--- src/rtl/imem_loader.sv ---
// -----------------------------------------------------------------------------
// imem_loader
//
// Purpose
//   This block is the write side of the instruction memory. It takes a byte
//   stream from the boot/debug source and packs each group of four bytes into
//   one 32-bit word, little-endian. The word is then written to the next word
//   address, starting at 0. The CPU fetch side waits until done pulses.
//
// Ports
//   clk            in   1       rising-edge clock
//   rst            in   1       synchronous, active-high reset
//   start          in   1       begin a load (only looked at in IDLE)
//   length         in   11      number of words to load, sampled with start
//   in_valid       in   1       byte source has data
//   in_data        in   8       byte from the source
//   in_ready       out  1       a byte is accepted this cycle if in_valid
//   mem_we         out  1       one-cycle write strobe to the memory
//   write_address  out  ADDR_W  word index, zero-extended
//   write_data     out  32      assembled instruction word
//   busy           out  1       high in RECV and WRITE
//   done           out  1       one-cycle pulse at end of load
//   err            out  1       length > DEPTH, held until next good start
//   checksum       out  32      XOR of all written words (optional)
//
// Optional feature
//   Define IMEM_LOADER_CHECKSUM_EN to build the running XOR checksum.
//   If it is not defined, checksum is tied to zero.
// -----------------------------------------------------------------------------
module imem_loader #(
    parameter int DEPTH  = 1024,
    parameter int ADDR_W = 64
) (
    input  logic              clk,
    input  logic              rst,
    input  logic              start,
    input  logic [10:0]       length,
    input  logic              in_valid,
    input  logic [7:0]        in_data,
    output logic              in_ready,
    output logic              mem_we,
    output logic [ADDR_W-1:0] write_address,
    output logic [31:0]       write_data,
    output logic              busy,
    output logic              done,
    output logic              err,
    output logic [31:0]       checksum
);

    localparam int CNT_W = 11;
    // One extra bit so a length of up to 2047 can be compared with DEPTH
    // without any truncation.
    localparam logic [CNT_W:0] DEPTH_L = (CNT_W + 1)'(DEPTH);

    typedef enum logic [1:0] {
        IDLE  = 2'd0,
        RECV  = 2'd1,
        WRITE = 2'd2,
        DONE  = 2'd3
    } state_t;

    state_t             state_reg;
    state_t             state_next;

    logic [CNT_W-1:0]   length_reg;
    logic [CNT_W-1:0]   word_cnt_reg;
    logic [CNT_W-1:0]   word_cnt_next;
    logic [1:0]         byte_cnt_reg;
    logic [7:0]         lane_reg [3];     // bytes 0..2 of the word being built
    logic [31:0]        write_data_reg;
    logic [CNT_W-1:0]   write_addr_reg;
    logic               err_reg;

    logic               start_take;
    logic               len_zero;
    logic               len_over;
    logic               accept;
    logic               last_byte;

    assign start_take    = (state_reg == IDLE) && start;
    assign len_zero      = (length == '0);
    assign len_over      = ({1'b0, length} > DEPTH_L);
    assign accept        = (state_reg == RECV) && in_valid;
    assign last_byte     = accept && (byte_cnt_reg == 2'd3);
    assign word_cnt_next = word_cnt_reg + CNT_W'(1);

    // ------------------------------------------------------------------
    // FSM state register
    // ------------------------------------------------------------------
    always_ff @(posedge clk) begin
        if (rst) begin
            state_reg <= IDLE;
        end else begin
            state_reg <= state_next;
        end
    end

    // ------------------------------------------------------------------
    // Next-state logic
    // ------------------------------------------------------------------
    always_comb begin
        state_next = state_reg;
        case (state_reg)
            IDLE: begin
                if (start) begin
                    // A zero-length or oversize request skips RECV entirely.
                    // This way, no write can ever reach past the store.
                    if (len_zero || len_over) begin
                        state_next = DONE;
                    end else begin
                        state_next = RECV;
                    end
                end
            end
            RECV: begin
                if (last_byte) begin
                    state_next = WRITE;
                end
            end
            WRITE: begin
                if (word_cnt_next == length_reg) begin
                    state_next = DONE;
                end else begin
                    state_next = RECV;
                end
            end
            DONE: begin
                state_next = IDLE;
            end
            default: begin
                state_next = IDLE;
            end
        endcase
    end

    // ------------------------------------------------------------------
    // Control counters, length latch and error flag
    // ------------------------------------------------------------------
    always_ff @(posedge clk) begin
        if (rst) begin
            length_reg   <= '0;
            word_cnt_reg <= '0;
            byte_cnt_reg <= '0;
            err_reg      <= 1'b0;
        end else begin
            if (start_take) begin
                if (len_over) begin
                    err_reg <= 1'b1;
                end else if (!len_zero) begin
                    err_reg      <= 1'b0;
                    length_reg   <= length;
                    word_cnt_reg <= '0;
                    byte_cnt_reg <= '0;
                end
            end
            if (accept) begin
                // A 2-bit counter wraps 3 -> 0 on the fourth byte.
                byte_cnt_reg <= byte_cnt_reg + 2'd1;
            end
            if (state_reg == WRITE) begin
                word_cnt_reg <= word_cnt_next;
                byte_cnt_reg <= '0;
            end
        end
    end

    // ------------------------------------------------------------------
    // Byte lanes 0..2. Byte 3 never needs storing, because it goes
    // straight into write_data together with the three stored lanes.
    // ------------------------------------------------------------------
    generate
        for (genvar gi = 0; gi < 3; gi++) begin : g_lane
            always_ff @(posedge clk) begin
                if (rst) begin
                    lane_reg[gi] <= '0;
                end else if (accept && (byte_cnt_reg == 2'(gi))) begin
                    lane_reg[gi] <= in_data;
                end
            end
        end
    endgenerate

    // ------------------------------------------------------------------
    // Write port registers. They are loaded as the FSM enters WRITE, so
    // they are valid in the mem_we cycle. They then keep that value
    // through DONE and IDLE.
    // ------------------------------------------------------------------
    always_ff @(posedge clk) begin
        if (rst) begin
            write_data_reg <= '0;
            write_addr_reg <= '0;
        end else if (last_byte) begin
            write_data_reg <= {in_data, lane_reg[2], lane_reg[1], lane_reg[0]};
            write_addr_reg <= word_cnt_reg;
        end
    end

`ifdef IMEM_LOADER_CHECKSUM_EN
    logic [31:0] checksum_reg;

    // The XOR is folded in at the end of each WRITE cycle. This makes the
    // final value visible in the DONE cycle.
    always_ff @(posedge clk) begin
        if (rst) begin
            checksum_reg <= '0;
        end else if (start_take) begin
            checksum_reg <= '0;
        end else if (state_reg == WRITE) begin
            checksum_reg <= checksum_reg ^ write_data_reg;
        end
    end

    assign checksum = checksum_reg;
`else
    assign checksum = 32'h0;
`endif

    // ------------------------------------------------------------------
    // Outputs
    // ------------------------------------------------------------------
    assign in_ready      = (state_reg == RECV);
    assign mem_we        = (state_reg == WRITE);
    assign busy          = (state_reg == RECV) || (state_reg == WRITE);
    assign done          = (state_reg == DONE);
    assign err           = err_reg;
    assign write_data    = write_data_reg;
    assign write_address = {{(ADDR_W - CNT_W){1'b0}}, write_addr_reg};

endmodule

--- config.mk ---
export PLATFORM = ihp-sg13g2
export DESIGN_NAME = imem_loader
export DESIGN_NICKNAME = d
export VERILOG_FILES = /design/src/rtl/imem_loader.sv
export SDC_FILE = /design/constraint.sdc
export NUM_CORES = 1
export LEC_CHECK = 0
export ABC_AREA = 0
export BUFFER_PORTS_ARGS = -buffer_cell sg13g2_buf_2
export CAP_MARGIN = 20
export CORE_MARGIN = 25
export CORE_UTILIZATION = 30
export CTS_BUF_LIST = sg13g2_buf_8
export DETAILED_ROUTE_END_ITERATION = 10
export MAX_ROUTING_LAYER = Metal4
export PLACE_DENSITY = 0.59
export RECOVER_POWER = 100
export SETUP_SLACK_MARGIN = 0.4
export SLEW_MARGIN = 5
export SYNTH_ARGS = -nofsm -noshare
export SYNTH_HDL_FRONTEND = slang
export SYNTH_SLANG_ARGS = --single-unit
export TNS_END_PERCENT = 20
--- constraint.sdc ---
create_clock -name clk -period 1.53 [get_ports clk]
set_clock_uncertainty 0.1 [all_clocks]
set_input_delay 0.153 -clock clk [delete_from_list [all_inputs] [get_ports clk]]
set_output_delay 0.153 -clock clk [all_outputs]
set_load 0.02 [all_outputs]
==> flow_metrics.env, run 1 <==
export IMPL_run_status="complete, but fails checks"
export IMPL_violations="fanout limit"
export IMPL_tritoncts_clock_tree="done"
export IMPL_ys_top_cells_by_area="dfrbpq_1 50%, nand2_1 9.1%, buf_1 7.6%"
export IMPL_detail_route_first_pass_iterations=4
export IMPL_clkTransAtPathRegs_ns=0.03
export IMPL_fillers=1948
export IMPL_buffer_depth_of_the_longest_clock_path=2
export IMPL_synth_main_ff_cell="dfrbpq_1"
export IMPL_syn_cell_area_um2=9200
export IMPL_ys_ff_latch=94
export IMPL_cts_buffers_inserted=17
export IMPL_routed_wire_length_per_instance_um=25.0
export IMPL_floorplan_io_pins=156
export IMPL_finalSetupViolations=0
export IMPL_fp_row_count=45
export IMPL_grt_pass1_wl_um=30500
export IMPL_diodes=0
export IMPL_seq_area_frac_synth=0.500
export IMPL_power_density_nw_per_um2=457
export IMPL_yosys_top_cell_area_share=0.500
export IMPL_place_gp_congestion=0.670
export IMPL_largest_register_ffs=32
export IMPL_yosysTopAreaCell="dfrbpq_1"
export IMPL_post_route_cell_area_um2=11500
export IMPL_setup_crit_end_kind="flip-flop"
export IMPL_drt_wl_total_um=20600
export IMPL_synthesis_yosys_warnings=2
export IMPL_taps=0
export IMPL_report_final_slew_viol_count=0
export IMPL_postSynthAreaPerCell_um2=15.9
export IMPL_grt_setup_unrepaired="yes"
export IMPL_worstHoldPathType="input pin to flip-flop"
export IMPL_critPathMaxFanout=5
export IMPL_peak_ir_drop_on_the_vdd_network_mv=12.6
export IMPL_post_route_period_util=0.878
export IMPL_routed_via_count=3915
export IMPL_antenna_found_initial=0
export IMPL_tightestPinTransition_ns=0.249
export IMPL_via_per_inst=4.75
export IMPL_path_class="flip-flop to flip-flop"
export IMPL_final_hold_violation_count=0
export IMPL_number_of_max_fanout_violations_in_the_final_report=1
export IMPL_via_count_of_the_first_global_routing_pass=4272
export IMPL_cap_violations=0
export IMPL_dpl_cell_area_um2=10300
export IMPL_maxSlewHeadroom=0.901
export IMPL_synth_cell_type_count=41
export IMPL_htree_levels=4
export IMPL_first_iter_violations=196
export IMPL_floorplan_die_height_um=225
export IMPL_final_antenna_net_count=0
export IMPL_worst_path_largest_cell_delay_ns=0.21
export IMPL_cts_sink_count=94
export IMPL_dp_hpwl_um=16100
export IMPL_power_leakage_nw=1180
export IMPL_place_port_buffers=70
export IMPL_die_w_um=225
export IMPL_route_detailed_drc=0
export IMPL_slowest_cp_cell="dfrbpq_2"
export IMPL_global_route_usage_total=0.0750
export IMPL_worst_ep_required_time_ns=1.54
export IMPL_net_total_in_the_final_layout=834
export IMPL_drive_above_1_share=0.135
export IMPL_setup_tns_final_ns=0
export IMPL_critical_path_cell_chain="buf_8 > buf_8 > nand2b_1 > nor2_1 > buf_1 > nand2_1 > buf_1 > nand2_1 > a21oi_1"
export IMPL_overflow=0
export IMPL_ctsRootBufferMaster="buf_8"
export IMPL_final_period_minus_worst_setup_slack_ns=1.34
export IMPL_clk_latency_ns=0.23
export IMPL_maxClockFrequency_mhz=745
export IMPL_worst_endpoint_arrival_ns=1.35
export IMPL_grt_start_max_net_pins=17
export IMPL_worstSetupStartpointType="flip-flop"
export IMPL_die_area_um2=50700
export IMPL_floorplan_initialDensity=0.310
export IMPL_area_delta_synth_final_pct=24.5
export IMPL_design_core_area_um2=29700
export IMPL_syn_inst=580
[placed cells by master (no fill, tap or decap), drive strengths merged, types with 8 or more instances in the layout]
cell type	synthesis	layout
a21oi	74	74
a22oi	9	9
and2	18	18
buf	128	172
dfrbpq	94	94
dlygate4sd3	0	9
inv	19	34
mux2	18	18
nand2	116	116
nor2	15	15
nor2b	12	12
nor3	15	15
nor4	8	8
o21ai	13	13
tiehi	1	94
tielo	1	85
[layer usage]
metal | vias to the layer above | GRT usage | wire length (um)
Metal1 | 2173 | - | -
Metal2 | 1714 | 0.133 | 11300
Metal3 | 28 | 0.0880 | 9180
Metal4 | 0 | 0 | 153
Metal5 | - | - | 0
[final timing paths]
check        cells after the start                         start                          to  slack, ns
max                              9     state_reg[0]$_SDFFE_PP0P_  length_reg[7]$_SDFFE_PP0P_       0.19
min                              3                     length[0]  length_reg[0]$_SDFFE_PP0P_       0.02
max reg2reg                      9     state_reg[0]$_SDFFE_PP0P_  length_reg[7]$_SDFFE_PP0P_       0.19
min reg2reg                      2  lane_reg[0][2]$_SDFFCE_PN0P_  write_data[2]$_SDFFE_PP0P_       0.19
[synthesized netlist by cell type (all sizes together) (6+ instances only)]
master and number:
buf 128, nand2 116, dfrbpq 94, a21oi 74, inv 19, and2 18
mux2 18, nor2 15, nor3 15, o21ai 13, nor2b 12, a22oi 9
nor4 8, xor2 7, nand2b 6, nand3 6, xnor2 6
[layout make-up]
type,count,area [um^2],share of cell area
sequential,94,4610,0.402
multi-input combinational,336,3340,0.292
timing repair buffer,164,1610,0.140
tie,179,1300,0.113
clock buffer,17,401,0.0350
inverter,19,114,0.00997
clock inverter,15,81.6,0.00712
[critical path: cells and delay by family, from the launching register on]
| family | cells | cell delay, ns |
|---|---|---|
| flops | 1 | 0.21 |
| compound gates | 1 | 0.07 |
| simple gates | 4 | 0.44 |
| buf+inv | 4 | 0.40 |
[cells by family after synthesis]
| logic type | after synthesis | share of synthesized area |
|---|---|---|
| and+or+nand+nor | 206 | 0.194 |
| buffers and inverters | 148 | 0.146 |
| AOI/OAI and AO/OA | 99 | 0.102 |
| DFF | 94 | 0.500 |
| muxes | 18 | 0.0355 |
| xor gates and xnor gates | 13 | 0.0205 |
| other | 2 | 0.00158 |
[where the power goes]
part | total (mW) | switching (mW) | internal, mW
Sequential | 3.38 | 0.0145 | 3.36
Clock | 1.51 | 0.667 | 0.840
Combinational | 0.352 | 0.243 | 0.109
Total | 5.24 | 0.924 | 4.31
[timing repair]
item | in CTS | in global routing
setup endpoints to repair | 93 | 96
gates resized for setup | 41 | 51
pin swaps | 7 | 18
hold buffers | 8 | 1
hold endpoints to repair | 8 | 1
setup buffers | 20 | 18
[metrics by stage]
step / setup WS [ns] / hold WS (ns) / power [mW] / std cells / util
3_3_place_gp: 0.128 / 0.184 / 3.69 / 745 / 0.346
5_1_grt: 0.0875 / 0.00552 / 5.43 / 824 / 0.386
3_5_place_dp: 0.112 / 0.185 / 3.69 / 745 / 0.346
2_1_floorplan: 0.267 / 0.156 / 3.67 / 757 / -
6_report: 0.187 / 0.0172 / 5.24 / 824 / 0.386
4_1_cts: 0.227 / 0.00257 / 5.24 / 805 / 0.380
Power figures use the tool's default switching activity.
==> run 2, diff against run 1 <==
--- a/config.mk
+++ b/config.mk
@@ -8,12 +8,14 @@
 export ABC_AREA = 0
 export BUFFER_PORTS_ARGS = -buffer_cell sg13g2_buf_2
 export CAP_MARGIN = 20
+export CELL_PAD_IN_SITES_DETAIL_PLACEMENT = 2
+export CELL_PAD_IN_SITES_GLOBAL_PLACEMENT = 2
 export CORE_MARGIN = 25
 export CORE_UTILIZATION = 30
 export CTS_BUF_LIST = sg13g2_buf_8
 export DETAILED_ROUTE_END_ITERATION = 10
 export MAX_ROUTING_LAYER = Metal4
-export PLACE_DENSITY = 0.59
+export PLACE_DENSITY = 0.83
 export RECOVER_POWER = 100
 export SETUP_SLACK_MARGIN = 0.4
 export SLEW_MARGIN = 5
==> run 2 against run 1 <==
The flow still finishes with violations (fanout limit). Worst setup slack got worse by 0.032 ns. Count of clock-buffer cells in the layout unchanged. Sequential power about the same. Via count increased by 3.9%. Hold slack got worse by 0.0056 ns. Fmax decreased by 2.3%. Total power about the same. Utilization increased by 0.24 points. Final cell count increased by 0.12%. Die area unchanged.
==> flow_metrics.env, run 2 (synthesis gave the netlist of run 1 again) <==
export IMPL_run_status="complete, but fails checks"
export IMPL_violations="fanout limit"
export IMPL_post_route_cell_area_um2=11500
export IMPL_grt_pass1_wl_um=34000
export IMPL_net_total_in_the_final_layout=835
export IMPL_grt_setup_unrepaired="yes"
export IMPL_buffer_depth_of_the_longest_clock_path=2
export IMPL_setup_crit_end_kind="flip-flop"
export IMPL_drt_wl_total_um=23700
export IMPL_via_count_of_the_first_global_routing_pass=4478
export IMPL_cts_buffers_inserted=17
export IMPL_final_period_minus_worst_setup_slack_ns=1.38
export IMPL_tightestPinTransition_ns=0.244
export IMPL_grt_start_max_net_pins=17
export IMPL_routed_wire_length_per_instance_um=28.8
export IMPL_worst_endpoint_arrival_ns=1.38
export IMPL_diodes=0
export IMPL_floorplan_die_height_um=225
export IMPL_worst_ep_required_time_ns=1.54
export IMPL_first_iter_violations=135
export IMPL_worst_path_largest_cell_delay_ns=0.31
export IMPL_power_leakage_nw=1160
export IMPL_dp_cells=746
export IMPL_finish_cell_count_without_fillers=825
export IMPL_critPathMaxFanout=8
export IMPL_drive_above_1_share=0.148
export IMPL_die_area_um2=50700
export IMPL_floorplan_initialDensity=0.310
export IMPL_taps=0
export IMPL_final_util=0.388
export IMPL_cts_sink_count=94
export IMPL_floorplan_io_pins=156
export IMPL_antenna_found_initial=0
export IMPL_dp_hpwl_um=18000
export IMPL_via_per_inst=4.93
export IMPL_clkTransAtPathRegs_ns=0.04
export IMPL_setup_tns_final_ns=0
export IMPL_place_gp_congestion=0.734
export IMPL_dpl_cell_area_um2=10300
export IMPL_worstHoldPathType="input pin to flip-flop"
export IMPL_slowest_cp_cell="and4_1"
export IMPL_final_hold_violation_count=0
export IMPL_largest_register_ffs=32
export IMPL_finalSetupViolations=0
export IMPL_route_detailed_drc=0
export IMPL_cap_violations=0
export IMPL_timing_reg2reg_setup_slack_ns=0.15
export IMPL_worstSetupStartpointType="flip-flop"
export IMPL_most_common_layout_cells="102 x buf_1, 101 x nand2_1, 94 x tiehi"
export IMPL_final_antenna_net_count=0
export IMPL_overflow=0
export IMPL_report_final_slew_viol_count=0
export IMPL_critical_path_cell_chain="and4_1 > a21oi_2 > nor4_1 > a21o_2 > nand4_1 > o21ai_1"
export IMPL_power_density_nw_per_um2=454
export IMPL_number_of_max_fanout_violations_in_the_final_report=1
export IMPL_path_class="flip-flop to flip-flop"
export IMPL_place_port_buffers=70
export IMPL_fp_row_count=45
export IMPL_routed_via_count=4067
export IMPL_fillers=2078
export IMPL_maxSlewHeadroom=0.903
export IMPL_clk_latency_ns=0.23
export IMPL_htree_levels=4
export IMPL_maxClockFrequency_mhz=727
export IMPL_tritoncts_clock_tree="done"
export IMPL_design_core_area_um2=29700
export IMPL_die_w_um=225
export IMPL_detail_route_first_pass_iterations=4
export IMPL_area_delta_synth_final_pct=25.3
export IMPL_global_route_usage_total=0.0829
export IMPL_ctsRootBufferMaster="buf_8"
export IMPL_peak_ir_drop_on_the_vdd_network_mv=4.39
export IMPL_post_route_period_util=0.899
export IMPL_layout_cells_most_common="buf_1"
[run 2: changes by cell type in the layout (fill, tap and decap cells not counted), moves of 2 or more]
cell           previous run  this run
nor3_1                    8        10
a21oi_2                  12        10
dlygate4sd3_1             9         7
buf_2                    28        35
buf_1                   111       102
buf_8                    29        33
nand2_1                 104       101
nor3_2                    7         5
nand2_2                  12        15
a21oi_1                  62        64
[run 2: path summary, 6_finish.rpt]
| check | start | cells past startpoint | end |
|---|---|---|---|
| worst max-delay path | word_cnt_reg[0]$_SDFFE_PP0P_ | 6 | state_reg[1]$_SDFFE_PP0P_ |
| worst min-delay path | length[2] | 3 | length_reg[2]$_SDFFE_PP0P_ |
| worst max register to register | word_cnt_reg[0]$_SDFFE_PP0P_ | 6 | state_reg[1]$_SDFFE_PP0P_ |
| worst min register to register | write_addr_reg[9]$_SDFFE_PP0P_ | 2 | write_addr_reg[9]$_SDFFE_PP0P_ |
[run 2: metrics by stage]
stage	hold WS, ns	setup slack [ns]	power (mW)
5_1_grt	0.00264	0.0733	5.41
6_report	0.0116	0.155	5.24
3_3_place_gp	0.183	0.0999	3.69
4_1_cts	0.000471	0.260	5.24
2_1_floorplan	0.156	0.267	3.67
3_5_place_dp	0.191	0.0549	3.70
[run 2: power by group]
group / switching (mW) / internal [mW]
clock network: 0.667 / 0.840
logic: 0.248 / 0.105
registers: 0.0152 / 3.36
total: 0.931 / 4.31
[run 2: cell type report]
type	count	area, um^2	share of cell area
Sequential cell	94	4610	0.400
Multi-Input combinational cell	336	3340	0.290
Timing Repair Buffer	165	1680	0.146
Tie cell	179	1300	0.113
Clock buffer	17	401	0.0348
Inverter	19	114	0.00991
Clock inverter	15	81.6	0.00708
[run 2: worst max-delay path, delay by kind of cell (launching register included)]
kind | cells | cell delay, ns
AOI/OAI and AO/OA | 3 | 0.33
and+or+nand+nor | 3 | 0.63
DFF | 1 | 0.20
[run 2: what timing repair did]
item | 4_1_cts | 5_1_grt
resized for setup | 28 | 71
setup buffers | 13 | 27
setup endpoints to repair | 90 | 94
pin swaps | 9 | 27
hold buffers | 7 | 0
endpoints found under the hold margin | 7 | 0
[run 2: metal layers]
metal	vias up	global-route usage	wire length (um)
Metal1	2180	-	-
Metal2	1864	0.149	13200
Metal3	23	0.0958	10500
Metal4	0	0	131
Metal5	-	-	0
==> run 3, diff against run 2 <==
--- a/config.mk
+++ b/config.mk
@@ -15,11 +15,11 @@
 export CTS_BUF_LIST = sg13g2_buf_8
 export DETAILED_ROUTE_END_ITERATION = 10
 export MAX_ROUTING_LAYER = Metal4
-export PLACE_DENSITY = 0.83
+export PLACE_DENSITY = 0.7
 export RECOVER_POWER = 100
 export SETUP_SLACK_MARGIN = 0.4
 export SLEW_MARGIN = 5
 export SYNTH_ARGS = -nofsm -noshare
 export SYNTH_HDL_FRONTEND = slang
 export SYNTH_SLANG_ARGS = --single-unit
-export TNS_END_PERCENT = 20
+export TNS_END_PERCENT = 30
==> run 3 against run 2 <==
The flow still finishes with violations (fanout limit). Worst setup slack got worse by 0.0032 ns. Via count is 0.57% lower. Final area increased by 2.3%. Total power is 0.16% lower. Critical path type unchanged. Largest cell class unchanged. Highest routed layer unchanged.
==> flow_metrics.env, run 3 (synthesis gave the netlist of run 1 again) <==
export IMPL_power_leakage_nw=1140
export IMPL_p_int_mw=4.30
export IMPL_floorplan_io_pins=156
export IMPL_grt_setup_unrepaired="yes"
export IMPL_buffer_depth_of_the_longest_clock_path=2
export IMPL_number_of_max_fanout_violations_in_the_final_report=1
export IMPL_floorplan_initialDensity=0.310
export IMPL_overflow=0
export IMPL_routed_top_layer="Metal4"
export IMPL_design_core_area_um2=29700
export IMPL_cts_sink_count=94
export IMPL_die_area_um2=50700
export IMPL_die_w_um=225
export IMPL_worst_ep_required_time_ns=1.53
export IMPL_drt_wl_total_um=23200
export IMPL_power_density_nw_per_um2=443
export IMPL_area_delta_synth_final_pct=28.2
export IMPL_antenna_found_initial=0
export IMPL_net_total_in_the_final_layout=835
export IMPL_post_route_cell_area_um2=11800
export IMPL_report_final_slew_viol_count=0
export IMPL_tritoncts_clock_tree="done"
export IMPL_switching_power_uw=926
export IMPL_htree_levels=4
export IMPL_share_clk_of_total_power=0.288
export IMPL_clkTransAtPathRegs_ns=0.03
export IMPL_via_count_of_the_first_global_routing_pass=4652
export IMPL_r2r_worst_path_cells=7
export IMPL_comb_power_share=0.066
export IMPL_fp_row_count=45
export IMPL_p_sw_frac=0.177
export IMPL_post_route_period_util=0.901
export IMPL_fillers=2067
export IMPL_setup_tns_final_ns=0
export IMPL_dp_hpwl_um=18100
export IMPL_layout_cells_most_common="buf_1"
export IMPL_place_port_buffers=70
export IMPL_routed_wire_length_per_instance_um=28.1
export IMPL_global_route_usage_total=0.0844
export IMPL_critPathMaxFanout=6
export IMPL_grt_pass1_wl_um=34600
export IMPL_first_iter_violations=148
export IMPL_timing_rr_end="state_reg[1]$_SDFFE_PP0P_"
export IMPL_cts_buffers_inserted=17
export IMPL_holdPathStages=3
export IMPL_post_layout_total_power_mw=5.23
export IMPL_path_class="flip-flop to flip-flop"
export IMPL_maxClockFrequency_mhz=726
export IMPL_drive_above_1_share=0.155
export IMPL_cap_violations=0
export IMPL_grt_start_max_net_pins=17
export IMPL_dpl_cell_area_um2=10300
export IMPL_metal3RoutedLength_um=10600
export IMPL_tightestPinTransition_ns=0.245
export IMPL_final_antenna_net_count=0
export IMPL_route_metal4_wl_um=107
export IMPL_worstSetupStartpointType="flip-flop"
export IMPL_seq_area_um2=4610
export IMPL_route_detailed_drc=0
export IMPL_worst_endpoint_arrival_ns=1.38
export IMPL_routed_via_count=4044
export IMPL_seqPwrFrac=0.646
export IMPL_violations="fanout limit"
export IMPL_finalSetupViolations=0
export IMPL_drt_metal2_wl_um=12500
export IMPL_timing_reg2reg_setup_slack_ns=0.15
export IMPL_taps=0
export IMPL_peak_ir_drop_on_the_vdd_network_mv=8.10
export IMPL_setup_crit_end_kind="flip-flop"
export IMPL_r2r_start="word_cnt_reg[0]$_SDFFE_PP0P_"
export IMPL_min_from="length[10]"
export IMPL_most_common_layout_cells="104 x buf_1, 96 x nand2_1, 94 x tiehi"
export IMPL_diodes=0
export IMPL_worstHoldPathType="input pin to flip-flop"
export IMPL_multiInputGateArea_um2=3390
export IMPL_final_hold_violation_count=0
export IMPL_run_status="complete, but fails checks"
export IMPL_ctsRootBufferMaster="buf_8"
export IMPL_clk_latency_ns=0.23
export IMPL_place_gp_congestion=0.703
export IMPL_largest_register_ffs=32
export IMPL_final_period_minus_worst_setup_slack_ns=1.38
export IMPL_maxSlewHeadroom=0.902
export IMPL_fin_hold_ws_ns=0.0293
export IMPL_hold_path_endpoint="err$_SDFFE_PP0P_"
export IMPL_detail_route_first_pass_iterations=4
export IMPL_dp_slack_ns=0.0121
export IMPL_setup_ws_ns=0.152
export IMPL_floorplan_die_height_um=225
export IMPL_via_per_inst=4.90
## run 3: cell types whose count changed in the layout (fill, tap and decap cells not counted), moves of 3 or more
cell	before	now
a21oi_1	64	58
a21oi_2	10	16
buf_16	2	8
buf_2	35	26
dlygate4sd3_1	7	10
nand2_1	101	96
nand2_2	15	20
## run 3: how the worst max path moves through the flow
stage	start	end	slack, ns
after floorplan	word_cnt_reg[0]$_SDFFE_PP0P_	state_reg[1]$_SDFFE_PP0P_	0.27
after global placement	length[0]	length_reg[0]$_SDFFE_PP0P_	0.11
after detailed placement	length[1]	length_reg[0]$_SDFFE_PP0P_	0.01
after CTS	word_cnt_reg[2]$_SDFFE_PP0P_	state_reg[1]$_SDFFE_PP0P_	0.20
after global routing	state_reg[0]$_SDFFE_PP0P_	write_data[19]$_SDFFE_PP0P_	0.05
final	word_cnt_reg[0]$_SDFFE_PP0P_	state_reg[1]$_SDFFE_PP0P_	0.15
## run 3: repair_timing
item	in CTS	in global routing
resized for setup	93	40
hold buffers	10	0
pin swaps	26	12
hold endpoints to repair	10	0
endpoints found under the setup margin	94	97
setup buffers	31	6
## run 3: power groups by stage
stage | clock, mW | sequential, mW | combinational (mW)
3_3_place_gp | 0 | 3.41 | 0.280
4_1_cts | 1.55 | 3.38 | 0.332
5_1_grt | 1.66 | 3.38 | 0.390
3_5_place_dp | 0 | 3.41 | 0.285
6_report | 1.51 | 3.38 | 0.348
2_1_floorplan | 0 | 3.40 | 0.265
## run 3: per-stage QoR
stage / cells / utilization
after CTS: 819 / 0.397
after global routing: 825 / 0.397
after global placement: 746 / 0.346
after floorplan: 757 / -
final: 825 / 0.397
after detailed placement: 746 / 0.346
## run 3: critical path, cell delays in order, from the launching register on
cell and delay [ns]:
dfrbpq_2 0.20, and4_1 0.25, buf_1 0.13, and3_1 0.14
mux2_1 0.10, a21o_2 0.10, nand4_1 0.10, o21ai_1 0.12
## run 3: area by class of cell
| cell class | count | area share |
|---|---|---|
| flip-flops and latches | 94 | 0.391 |
| multi-input cells | 336 | 0.288 |
| inverters | 19 | 0.00968 |
| repair buffers | 165 | 0.161 |
| tie cells | 179 | 0.110 |
| clock buffers | 17 | 0.0340 |
| clock inverters | 15 | 0.00692 |
## run 3: layer usage
layer | GRT usage | vias up
Metal5 | - | -
Metal4 | 0 | 0
Metal3 | 0.0997 | 16
Metal2 | 0.149 | 1849
Metal1 | - | 2179
